--- config.mk ---
export PLATFORM = asap7
export DESIGN_NAME = stream_mux2
export DESIGN_NICKNAME = d
export VERILOG_FILES = /design/src/rtl/stream_mux2.sv
export SDC_FILE = /design/constraint.sdc
export NUM_CORES = 1
export LEC_CHECK = 0
export BUFFER_PORTS_ARGS = -buffer_cell BUFx2_ASAP7_75t_R
export CORE_AREA = 3 3 7.1 7.3
export CORNER = WC
export DETAILED_ROUTE_END_ITERATION = 12
export DIE_AREA = 0 0 10.1 10.3
export PLACE_DENSITY = 0.66
export SYNTH_ARGS = -nofsm -noshare
export SYNTH_HDL_FRONTEND = slang
export SYNTH_SLANG_ARGS = --single-unit
--- constraint.sdc ---
# times in ps, capacitances in fF
create_clock -name clk -period 275 [get_ports clk]
set_clock_uncertainty 20 [all_clocks]
set_input_delay 27.5 -clock clk [delete_from_list [all_inputs] [get_ports clk]]
set_output_delay 27.5 -clock clk [all_outputs]
set_load 2 [all_outputs]
--- src/rtl/stream_mux2.sv ---
// stream_mux2: two-input packet stream multiplexer.
// A grant is held for a whole packet; round-robin picks between
// simultaneously pending channels, with one arbitration cycle per packet.
module stream_mux2 #(
    parameter int unsigned DATA_W = 8
) (
    input  logic              clk,
    input  logic              rst_n,
    input  logic              valid_0,
    input  logic              last_0,
    input  logic [DATA_W-1:0] data_0,
    output logic              ready_0,
    input  logic              valid_1,
    input  logic              last_1,
    input  logic [DATA_W-1:0] data_1,
    output logic              ready_1,
    output logic              valid_out,
    output logic              last_out,
    output logic [DATA_W-1:0] data_out,
    input  logic              ready_in,
    input  logic              ready_out
);

    typedef enum logic [1:0] {
        IDLE,
        GNT0,
        GNT1
    } state_t;

    state_t state;
    state_t state_nxt;
    logic   rr;        // channel preferred on the next tie
    logic   rr_nxt;
    logic   sink_ok;

    assign sink_ok = ready_in & ready_out;

    // State and round-robin pointer registers
    always_ff @(posedge clk or negedge rst_n) begin
        if (!rst_n) begin
            state <= IDLE;
            rr    <= 1'b0;
        end else begin
            state <= state_nxt;
            rr    <= rr_nxt;
        end
    end

    // Next-state arbitration and combinational output steering
    always_comb begin
        state_nxt = state;
        rr_nxt    = rr;
        valid_out = 1'b0;
        last_out  = 1'b0;
        data_out  = '0;
        ready_0   = 1'b0;
        ready_1   = 1'b0;

        case (state)
            IDLE: begin
                if (valid_0 && !valid_1) begin
                    state_nxt = GNT0;
                end else if (valid_1 && !valid_0) begin
                    state_nxt = GNT1;
                end else if (valid_0 && valid_1) begin
                    state_nxt = rr ? GNT1 : GNT0;
                end
            end

            GNT0: begin
                valid_out = valid_0;
                last_out  = last_0;
                data_out  = data_0;
                ready_0   = sink_ok;
                // last_0 only counts on an accepted beat
                if (valid_0 && sink_ok && last_0) begin
                    state_nxt = IDLE;
                    rr_nxt    = 1'b1;
                end
            end

            GNT1: begin
                valid_out = valid_1;
                last_out  = last_1;
                data_out  = data_1;
                ready_1   = sink_ok;
                if (valid_1 && sink_ok && last_1) begin
                    state_nxt = IDLE;
                    rr_nxt    = 1'b0;
                end
            end

            default: begin
                state_nxt = IDLE;
            end
        endcase
    end

endmodule

--- asap7_excerpts/config.mk ---
# Excerpt of asap7/config.mk
# The design's config.mk overrides what is set with ?=.
export DONT_USE_CELLS          = *x1p*_ASAP7* *xp*_ASAP7*
export DONT_USE_CELLS          += SDF* ICG*
export MIN_ROUTING_LAYER       ?= M2
export MIN_CLK_ROUTING_LAYER   ?= M4
export MAX_ROUTING_LAYER       ?= M7
--- asap7_excerpts/tech.lef ---
# Excerpt of asap7/lef/asap7_tech_1x_201209.lef
LAYER M1
  TYPE ROUTING ;
  DIRECTION VERTICAL ;
  PITCH 0.036 ;
  WIDTH 0.018 ;
END M1
LAYER M2
  TYPE ROUTING ;
  DIRECTION HORIZONTAL ;
  WIDTH 0.018 ;
  PITCH 0.045 0.036 ;
END M2
LAYER M3
  TYPE ROUTING ;
  DIRECTION VERTICAL ;
  PITCH 0.036 ;
  WIDTH 0.018 ;
END M3
LAYER M4
  TYPE ROUTING ;
  DIRECTION HORIZONTAL ;
  PITCH 0.048 ;
  WIDTH 0.024 ;
END M4
LAYER M5
  TYPE ROUTING ;
  DIRECTION VERTICAL ;
  PITCH 0.048 ;
  WIDTH 0.024 ;
END M5
LAYER M6
  TYPE ROUTING ;
  DIRECTION HORIZONTAL ;
  PITCH 0.064 ;
  WIDTH 0.032 ;
END M6
LAYER M7
  TYPE ROUTING ;
  DIRECTION VERTICAL ;
  PITCH 0.064 ;
  WIDTH 0.032 ;
  TYPE ROUTING ;
  DIRECTION VERTICAL ;
END M7
# Excerpt of asap7/lef/asap7sc7p5t_28_R_1x_220121a.lef
SITE asap7sc7p5t
  CLASS CORE ;
  SIZE 0.054 BY 0.270 ;
END asap7sc7p5t
--- asap7_excerpts/setRC.tcl ---
# Excerpt of asap7/setRC.tcl
# kohm/um and fF/um, for estimates until the routed wires are extracted.
set_layer_rc -layer M2 -resistance 4.62311E-02 -capacitance 1.84542E-01
set_layer_rc -layer M3 -resistance 3.63251E-02 -capacitance 1.53955E-01
set_layer_rc -layer M4 -resistance 2.03083E-02 -capacitance 1.89434E-01
set_layer_rc -layer M5 -resistance 1.93005E-02 -capacitance 1.71593E-01
set_layer_rc -layer M6 -resistance 1.18619E-02 -capacitance 1.76146E-01
set_layer_rc -layer M7 -resistance 1.25311E-02 -capacitance 1.47030E-01
set_wire_rc -signal -resistance 3.23151E-02 -capacitance 1.73323E-01
set_wire_rc -clock -resistance 5.13971E-02 -capacitance 1.44549E-01
--- asap7_excerpts/cells.lib ---
/* Excerpt of the cell library that the flow read, with its values unchanged. Cells: for some kinds
   of gate, the type with the most total area after synthesis. It also covers part of the worst
   setup path after layout. Delay tables are given for some arcs of that path, cut to the rows and
   columns near its slews and loads. Further tables are examples, with their first few index points
   only. Units and nominal conditions, the same in each file, are given once. Everything else is
   left out. */
/* asap7/lib/NLDM/asap7sc7p5t_AO_RVT_SS_nldm_211120.lib.gz */
library (asap7sc7p5t_AO_RVT_SS_nldm_211120) {
  delay_model : table_lookup;
  capacitive_load_unit (1,ff);
  leakage_power_unit : "1pW";
  time_unit : "1ps";
  voltage_unit : "1V";
  nom_temperature : 100;
  nom_voltage : 0.63;
  operating_conditions (PVT_0P63V_100C) {
    process : 1;
    temperature : 100;
    voltage : 0.63;
  }
  power_lut_template (power_template_7x7_x1) {
    variable_1 : input_transition_time;
    variable_2 : total_output_net_capacitance;
  }
  cell (AO22x2_ASAP7_75t_R) {
    area : 0.1458;
    leakage_power () {
      value : 2634.74;
    }
    pin (Y) {
      direction : output;
      function : "(A1 * A2) + (B1 * B2)";
      max_capacitance : 92.16;
      internal_power () {
        related_pin : "B2";
        when : "(!A1 * !A2 * B1)";
        rise_power (power_template_7x7_x1) {
          index_1 ("5, 10, 20");
          index_2 ("1.44, 2.88");
          values ( \
            "0.133477, 0.139363", \
            "0.131545, 0.136921", \
            "0.127918, 0.132802" \
          );
        }
      }
    }
    pin (A1) {
      direction : input;
      capacitance : 0.470834;
      rise_capacitance : 0.470834;
      fall_capacitance : 0.46931;
    }
    pin (A2) {
      direction : input;
      capacitance : 0.516788;
      rise_capacitance : 0.513191;
      fall_capacitance : 0.516788;
    }
    pin (B1) {
      direction : input;
      capacitance : 0.504317;
      rise_capacitance : 0.504317;
      fall_capacitance : 0.497997;
    }
    pin (B2) {
      direction : input;
      capacitance : 0.543511;
      rise_capacitance : 0.543511;
      fall_capacitance : 0.543232;
    }
  }
}
/* asap7/lib/NLDM/asap7sc7p5t_INVBUF_RVT_SS_nldm_220122.lib.gz */
library (asap7sc7p5t_INVBUF_RVT_SS_nldm_211120) {
  lu_table_template (delay_template_7x7_x1) {
    variable_1 : input_net_transition;
    variable_2 : total_output_net_capacitance;
  }
  cell (BUFx2_ASAP7_75t_R) {
    area : 0.0729;
    pin (Y) {
      direction : output;
      function : "A";
      max_capacitance : 92.16;
      timing () {
        related_pin : "A";
        timing_sense : positive_unate;
        timing_type : combinational;
        cell_rise (delay_template_7x7_x1) {
          index_1 ("10, 20, 40");
          index_2 ("1.44, 2.88, 5.76");
          values ( \
            "26.3042, 31.6256, 41.1868", \
            "29.897, 35.1704, 44.8399", \
            "36.702, 41.9959, 51.6744" \
          );
        }
      }
    }
    pin (A) {
      direction : input;
      capacitance : 0.5065;
      rise_capacitance : 0.5065;
      fall_capacitance : 0.506375;
    }
  }
  cell (INVx1_ASAP7_75t_R) {
    area : 0.04374;
    leakage_power () {
      value : 707.158;
    }
    pin (Y) {
      direction : output;
      function : "!A";
      max_capacitance : 46.08;
    }
    pin (A) {
      direction : input;
      capacitance : 0.578766;
      rise_capacitance : 0.578766;
      fall_capacitance : 0.578112;
    }
  }
  cell (INVx2_ASAP7_75t_R) {
    area : 0.05832;
    pin (Y) {
      direction : output;
      function : "!A";
      max_capacitance : 92.16;
      timing () {
        related_pin : "A";
        timing_sense : negative_unate;
        timing_type : combinational;
        cell_rise (delay_template_7x7_x1) {
          index_1 ("20, 40, 80");
          index_2 ("1.44, 2.88");
          values ( \
            "14.43, 19.3887", \
            "19.1038, 26.0429", \
            "25.2373, 34.8508" \
          );
        }
      }
    }
    pin (A) {
      direction : input;
      capacitance : 1.10936;
      rise_capacitance : 1.10936;
      fall_capacitance : 1.10765;
    }
  }
}
/* asap7/lib/NLDM/asap7sc7p5t_OA_RVT_SS_nldm_211120.lib.gz */
library (asap7sc7p5t_OA_RVT_SS_nldm_211120) {
  cell (OA211x2_ASAP7_75t_R) {
    area : 0.11664;
    leakage_power () {
      value : 2244.72;
    }
    pin (Y) {
      direction : output;
      function : "(A1 * B * C) + (A2 * B * C)";
      max_capacitance : 92.16;
    }
    pin (A1) {
      direction : input;
      capacitance : 0.452518;
      rise_capacitance : 0.450054;
      fall_capacitance : 0.452518;
    }
    pin (A2) {
      direction : input;
      capacitance : 0.481403;
      rise_capacitance : 0.481403;
      fall_capacitance : 0.480953;
    }
    pin (B) {
      direction : input;
      capacitance : 0.364942;
      rise_capacitance : 0.364942;
      fall_capacitance : 0.359935;
    }
    pin (C) {
      direction : input;
      capacitance : 0.375156;
      rise_capacitance : 0.375156;
      fall_capacitance : 0.368269;
    }
  }
}
/* asap7/lib/NLDM/asap7sc7p5t_SEQ_RVT_SS_nldm_220123.lib */
library (asap7sc7p5t_SEQ_RVT_SS_nldm_220123) {
  lu_table_template (delay_template_7x7) {
    variable_1 : input_net_transition;
    variable_2 : total_output_net_capacitance;
  }
  power_lut_template (passive_power_template_7x1) {
    variable_1 : input_transition_time;
  }
  cell (DFFASRHQNx1_ASAP7_75t_R) {
    area : 0.37908;
    leakage_power () {
      value : 4004.39;
    }
    pin (QN) {
      direction : output;
      function : "IQN";
      max_capacitance : 46.08;
      timing () {
        related_pin : "CLK";
        timing_sense : non_unate;
        timing_type : rising_edge;
        cell_fall (delay_template_7x7) {
          index_1 ("10, 20");
          index_2 ("0.72, 1.44, 2.88, 5.76");
          values ( \
            "82.1774, 91.5516, 105.75, 126.286", \
            "85.879, 95.2297, 109.433, 129.978" \
          );
        }
      }
    }
    pin (CLK) {
      direction : input;
      capacitance : 0.433982;
      rise_capacitance : 0.433982;
      fall_capacitance : 0.433396;
      internal_power () {
        when : "(!D * !RESETN * !SETN * !QN)";
        rise_power (passive_power_template_7x1) {
          index_1 ("5, 10, 20");
          values ( \
            "0.212268, 0.210696, 0.208206" \
          );
        }
      }
    }
    pin (D) {
      direction : input;
      capacitance : 0.527811;
      rise_capacitance : 0.527811;
      fall_capacitance : 0.521693;
    }
    pin (RESETN) {
      direction : input;
      capacitance : 0.704025;
      rise_capacitance : 0.704025;
      fall_capacitance : 0.701066;
    }
    pin (SETN) {
      direction : input;
      capacitance : 1.02641;
      rise_capacitance : 1.02641;
      fall_capacitance : 1.0259;
    }
    ff (IQN,IQNN) {
      clear : "!SETN";
      clocked_on : "CLK";
      next_state : "!D";
      preset : "!RESETN";
    }
  }
}
/* asap7/lib/NLDM/asap7sc7p5t_SIMPLE_RVT_SS_nldm_211120.lib.gz */
library (asap7sc7p5t_SIMPLE_RVT_SS_nldm_211120) {
  lu_table_template (delay_template_7x7_x1) {
    variable_1 : input_net_transition;
    variable_2 : total_output_net_capacitance;
  }
  cell (AND2x2_ASAP7_75t_R) {
    area : 0.08748;
    pin (Y) {
      direction : output;
      function : "(A * B)";
      max_capacitance : 92.16;
      timing () {
        related_pin : "A";
        timing_sense : positive_unate;
        timing_type : combinational;
        cell_rise (delay_template_7x7_x1) {
          index_1 ("20, 40");
          index_2 ("5.76, 11.52");
          values ( \
            "48.0519, 66.9258", \
            "52.8431, 71.8235" \
          );
        }
      }
    }
    pin (A) {
      direction : input;
      capacitance : 0.447496;
      rise_capacitance : 0.447496;
      fall_capacitance : 0.437154;
    }
    pin (B) {
      direction : input;
      capacitance : 0.490388;
      rise_capacitance : 0.489888;
      fall_capacitance : 0.490388;
    }
  }
  cell (AND3x1_ASAP7_75t_R) {
    area : 0.08748;
    pin (Y) {
      direction : output;
      function : "(A * B * C)";
      max_capacitance : 46.08;
      timing () {
        related_pin : "C";
        timing_sense : positive_unate;
        timing_type : combinational;
        cell_rise (delay_template_7x7_x1) {
          index_1 ("40, 80, 160");
          index_2 ("0.72, 1.44");
          values ( \
            "41.2338, 47.1267", \
            "47.3412, 53.3992", \
            "56.6691, 63.0106" \
          );
        }
      }
    }
    pin (A) {
      direction : input;
      capacitance : 0.548668;
      rise_capacitance : 0.547046;
      fall_capacitance : 0.548668;
    }
    pin (B) {
      direction : input;
      capacitance : 0.511133;
      rise_capacitance : 0.511133;
      fall_capacitance : 0.501984;
    }
    pin (C) {
      direction : input;
      capacitance : 0.510343;
      rise_capacitance : 0.510343;
      fall_capacitance : 0.499426;
    }
  }
  cell (AND4x1_ASAP7_75t_R) {
    area : 0.10206;
    leakage_power () {
      value : 1383.4;
    }
    pin (Y) {
      direction : output;
      function : "(A * B * C * D)";
      max_capacitance : 46.08;
    }
    pin (A) {
      direction : input;
      capacitance : 0.553061;
      rise_capacitance : 0.552403;
      fall_capacitance : 0.553061;
    }
    pin (B) {
      direction : input;
      capacitance : 0.510941;
      rise_capacitance : 0.510941;
      fall_capacitance : 0.502132;
    }
    pin (C) {
      direction : input;
      capacitance : 0.507309;
      rise_capacitance : 0.507309;
      fall_capacitance : 0.496968;
    }
    pin (D) {
      direction : input;
      capacitance : 0.526481;
      rise_capacitance : 0.526481;
      fall_capacitance : 0.514802;
    }
  }
}
### Yosys cells after proc, flatten, opt, wreduce, memory -nomap -nowiden

Index checks and enable logic that the tools add are counted.

| word-level totals | value |
|---|---|
| input port bits | 24 |
| word-level logic and storage cells | 36 |
| flip-flop bits (word level) | 3 |
| output and inout port bits | 12 |

| cells by class | value |
|---|---|
| reductions and logical operators | 13 |
| equality and inequality tests | 5 |
| mux-type cells | 15 |
| bitwise operators | 1 |

Operator list:

| operator | count |
|---|---|
| one-hot mux 8 bit (2 select lines) | 1 |
| 2-to-1 mux 2 bit | 6 |
| logical AND 1 bit | 7 |
| one-hot mux 1 bit (2 select lines) | 3 |
| one-hot mux 2 bit (3 select lines) | 1 |
| AND reduction 3 bit | 2 |
| 2-to-1 mux 1 bit | 4 |
| inequality test 2 bit, second input constant | 2 |
| inequality test 4 bit, second input constant | 1 |
| equality test 2 x 1 -> 1 bit, second input constant | 1 |
| equality test 2 bit, second input constant | 1 |
| logical NOT 1 bit | 2 |
| logical NOT 2 bit | 1 |
| nonzero test 2 bit | 1 |
| AND 1 bit | 1 |

### Depth between registers and ports, before layout

| logic depth | value |
|---|---|
| depth after elaboration | 5 |
| gate-level depth with buffers | 4 |
| depth with buffers taken out | 3 |

### Worst setup path before layout

No wires, ideal clock.

| path | value |
|---|---|
| path kind | register -> output |
| from | reg state[0] |
| to | out data_out[0] |
| slack | -20.5 ps |
| cell stages (with the launch flop) | 5 |
| buffers on the path | 1 |
| arrival | 248.0 ps |
| cells stage by stage | DFFASRHQNx1 INVx2 NOR2x1 BUFx2 AO22x2 |

| on the way | value |
|---|---|
| word-level cells in the longest chain between the ends | 2 |

RTL lines:

| what | RTL line | text |
|---|---|---|
| start: declaration | 30 | `state_t state;` |
| start signal: assignment | 44 | `state <= state_nxt;` |
| equality test 2 bit or equality test 2 x 1 -> 1 bit (tied branches) | 59 | `case (state)` |
| one-hot mux 8 bit (2 select lines) * | 59 |  |
| end: declaration | 19 | `output logic [DATA_W-1:0] data_out,` |

Every way passes the cells marked *; elsewhere a longest branch is shown, timed or not.

### Worst setup path after layout

| path | value |
|---|---|
| from | reg state[0] |
| to | out ready_0 |

| on the way | value |
|---|---|
| word-level cells in the longest chain between the ends | 2 |

RTL lines:

| what | RTL line | text |
|---|---|---|
| equality test 2 x 1 -> 1 bit | 59 |  |
| 2-to-1 mux 1 bit | 59 |  |
| end: declaration | 12 | `output logic ready_0,` |

Every way passes these cells.

### The excerpt's cells in the synthesized netlist

Cells by type:

| cell type | count | area (um^2) |
|---|---|---|
| AO22x2 | 10 | 1.458 |
| DFFASRHQNx1 | 3 | 1.137 |
| OA211x2 | 2 | 0.233 |
| AND4x1 | 2 | 0.204 |
| AND3x1 | 2 | 0.175 |
| INVx1 | 4 | 0.175 |
| AND2x2 | 1 | 0.087 |
| BUFx2 | 1 | 0.073 |
| INVx2 | 1 | 0.058 |
| other types (8) | 10 | 0.948 |
| total | 36 | 4.549 |

### Cell delays on the worst setup path of the routed design

Extracted parasitics: loads include the wires, and delays are computed at the effective capacitance, not at the whole load.

| launch | value |
|---|---|
| path kind | register -> output |
| launch clock arrival | 49.5 ps |

Arc by arc:

| cell type | arc | edges | input wire delay (ps) | slew at the input (ps) | fanout | load (fF) | arc delay (ps) | output arrival (ps) |
|---|---|---|---|---|---|---|---|---|
| DFFASRHQNx1 | CLK to QN | rise to fall | 0.0 | 13.8 | 2 | 1.70 | 95.5 | 145.0 |
| INVx2 | A to Y | fall to rise | 0.1 | 47.7 | 3 | 2.05 | 23.4 | 168.4 |
| AND2x2 | A to Y | rise to rise | 0.1 | 27.8 | 11 | 6.67 | 52.7 | 221.3 |
| AND3x1 | C to Y | rise to rise | 0.4 | 56.5 | 1 | 0.58 | 42.6 | 264.2 |
| BUFx2 | A to Y | rise to rise | 0.0 | 18.6 | 1 | 2.49 | 33.0 | 297.3 |

| end of the path | value |
|---|---|
| arrival | 297.8 ps |
| required time | 227.5 ps |
| slack | -70.3 ps |

==> impl_metrics.env <==
export IMPL_outcome="complete, but fails checks"
export IMPL_violations_in_the_final_reports="negative setup slack"
export IMPL_cts_path_max_buffers=2
export IMPL_synth_top_area_share_pct=32.1
export IMPL_power_share_of_the_sequential_group_pct=12.7
export IMPL_max_cap_violations=0
export IMPL_reg_clk_slew_reported_paths_ps=14
export IMPL_synth_seq_cells=3
export IMPL_post_dp_hpwl_um=198
export IMPL_endpoint_kind="primary output"
export IMPL_detail_route_wl_per_cell_um=1.97
export IMPL_n_antenna_cell=0
export IMPL_start_util_pct=27.7
export IMPL_setup_tns_ps=-816
export IMPL_io_pins=36
export IMPL_relSlewSlack_pct=82.3
export IMPL_main_area_contributors_after_synthesis="AO22x2 32%, DFFASRHQNx1 25%, OA211x2 5.1%"
export IMPL_clk_insertion_delay_late_ps=50
export IMPL_synth_top_cells_by_count="10 x AO22x2, 4 x INVx1, 3 x DFFASRHQNx1"
export IMPL_cp_arrival_ps=298
export IMPL_synthCells=36
export IMPL_swShare_pct=35.6
export IMPL_sum_of_internal_switching_and_leakage_power_uw=155
export IMPL_ff2ff_setup_slack_ps=-10
export IMPL_postRouteWirelength_um=223
export IMPL_nFillCells=98
export IMPL_final_setup_violations=14
export IMPL_least_margin_pin_slew_ps=56.5
export IMPL_cts_root_buffer_cell="BUFx2"
export IMPL_max_freq_ghz=2.90
export IMPL_finalWeightedCongestion=0.487
export IMPL_finalWorstPathRequiredPeriod_ps=345
export IMPL_grt_start_max_net_pins=12
export IMPL_finalCritPeriodShare_pct=126
export IMPL_avgSynthCellArea_um2=0.126
export IMPL_fp_coreArea_um2=16.4
export IMPL_route_antenna_remaining_nets=0
export IMPL_overall_via_count_from_detail_route=576
export IMPL_tritoncts_num_buffers=3
export IMPL_synth_top_cell_by_area="AO22x2"
export IMPL_switching_power_uw=55.3
export IMPL_drt_pass1_iter_count=4
export IMPL_hold_path_class="input pin to async pin"
export IMPL_gr_total_overflow=0
export IMPL_yosys_cell_count_top_type="AO22x2"
export IMPL_power_density_mw_per_mm2=16300
export IMPL_intPower_uw=100
export IMPL_timing_worst_setup_path_type="flop to primary output"
export IMPL_p_comb_share_pct=76.9
export IMPL_yosysWarningCount=1
export IMPL_synthToLayoutAreaGrowth_pct=110
export IMPL_tritoncts_num_sinks=3
export IMPL_tritoncts="built"
export IMPL_std_cell_rows=15
export IMPL_drc=0
export IMPL_post_drt_via_cell_ratio=5.10
export IMPL_dieArea_um2=104
export IMPL_power_leakage_nw=128
export IMPL_cp_required_ps=228
export IMPL_placedInstanceArea_um2=8.15
export IMPL_finalHoldViolations=0
export IMPL_fraction_of_final_layout_cells_sized_beyond_drive_strength_1_pct=77.1
export IMPL_synth_seq_area_share_pct=25.0
export IMPL_first_global_vias=617
export IMPL_fp_dieW_um=10.1
export IMPL_maximum_fanout_along_the_worst_path=11
export IMPL_cts_htree_levels=1
export IMPL_async_reset_ff_share_pct=100
export IMPL_timing_final_ws_setup_ps=-70.3
export IMPL_nets=108
export IMPL_place_port_buffers=35
export IMPL_first_pass_grt_wire_length_um=328
export IMPL_final_standard_cell_area_without_fillers_um2=9.55
export IMPL_yosysUniqueCellTypes=17
export IMPL_worst_ir_drop_vdd_mv=4.18
export IMPL_ys_dominant_reg_cell="DFFASRHQNx1"
export IMPL_global_route_usage_total_pct=2.71
export IMPL_clock_power_share_pct=10.4
export IMPL_grt_setup_unrepaired="true"
export IMPL_critPathLaunchType="flop"
export IMPL_synthesis_area_um2=4.55
export IMPL_die_h_um=10.3
export IMPL_finalMaxSlewViolations=0
export IMPL_first_iter_violations=8
## cell usage in the layout, fill, tap and decap left out
| cell | synthesis | routed |
|---|---|---|
| TIEHIx1 | 1 | 3 |
| AND3x1 | 2 | 2 |
| BUFx2 | 1 | 36 |
| INVx1 | 4 | 4 |
| AO32x1 | 1 | 1 |
| NOR2x1 | 2 | 2 |
| OA21x2 | 2 | 2 |
| BUFx6f | 0 | 11 |
| AND2x2 | 1 | 1 |
| AOI21x1 | 1 | 1 |
| AO22x2 | 10 | 10 |
| INVx2 | 1 | 1 |
| OA211x2 | 2 | 2 |
| AND4x1 | 2 | 2 |
| BUFx3 | 1 | 1 |
| DFFASRHQNx1 | 3 | 3 |
| AO21x1 | 1 | 1 |
## worst max-delay path, cell delays in order, from the launching register on
cell,delay [ps]
DFFASRHQNx1,96
INVx2,23
AND2x2,53
AND3x1,43
BUFx2,33
## cell type report
class / instances / area [um^2] / share of cell area [%]
timing repair buffer: 44 / 4.02 / 42.1
multi-input combinational: 24 / 2.86 / 29.9
sequential: 3 / 1.14 / 11.9
tap: 30 / 0.875 / 9.16
clock buffer: 4 / 0.292 / 3.05
inverter: 5 / 0.233 / 2.44
tie: 3 / 0.131 / 1.37
## repair_timing
item	in CTS	in global routing
setup endpoints to repair	13	15
setup buffers	1	0
endpoints found under the hold margin	4	0
pin swaps	0	0
resized for setup	20	1
hold buffers	4	0
## registers in the layout, indices dropped and copies added, names as in the netlist
name and flops:
state 2, rr 1
## routing by layer
layer	up-vias	GRT usage (%)	wire length, um
M7	-	0	0
M6	0	0	0
M5	0	6.00	81
M4	45	0.747	12
M3	49	4.62	95
M2	256	2.41	33
M1	226	-	-
## through the flow
step | instances | utilization [%] | setup WS [ps] | hold slack, ps
after floorplan | 38 | - | -13.2 | -20.7
after detailed placement | 104 | 49.7 | -19.1 | 2.08
after global placement | 104 | 49.7 | -16.7 | 1.95
after CTS | 113 | 57.9 | -71.4 | 17.2
final | 113 | 58.2 | -70.3 | 19.6
after global routing | 113 | 58.2 | -81.2 | 21.0
## path summary, 6_finish.rpt
path,from,endpoint,depth (start not counted)
setup / recovery,state[0]$_DFFE_PN0P_,ready_0,4
hold / removal,rst_n,state[0]$_DFFE_PN0P_,4
setup reg to reg,state[0]$_DFFE_PN0P_,rr$_DFFE_PN0P_,5
hold reg to reg,rr$_DFFE_PN0P_,rr$_DFFE_PN0P_,2
max in group asynchronous,rst_n,rr$_DFFE_PN0P_,4
min in group clk,valid_0,state[0]$_DFFE_PN0P_,3
## cell families after synthesis
family                 after synthesis  synth area share [%]
and+or+nand+nor                      7                  14.1
AOI/OAI and AO/OA                   17                  48.7
other                                1                 0.962
DFF                                  3                  25.0
buffers and inverters                8                  11.2
## power groups by stage
stage               sequential, mW  combinational, mW  clock [mW]
CTS                         0.0197              0.119      0.0162
floorplan                   0.0217             0.0623           0
finish                      0.0197              0.120      0.0162
global placement            0.0198             0.0933           0
detailed placement          0.0198             0.0938           0
global route                0.0201              0.125      0.0173
Note: power is estimated with default switching activity, not from simulation.
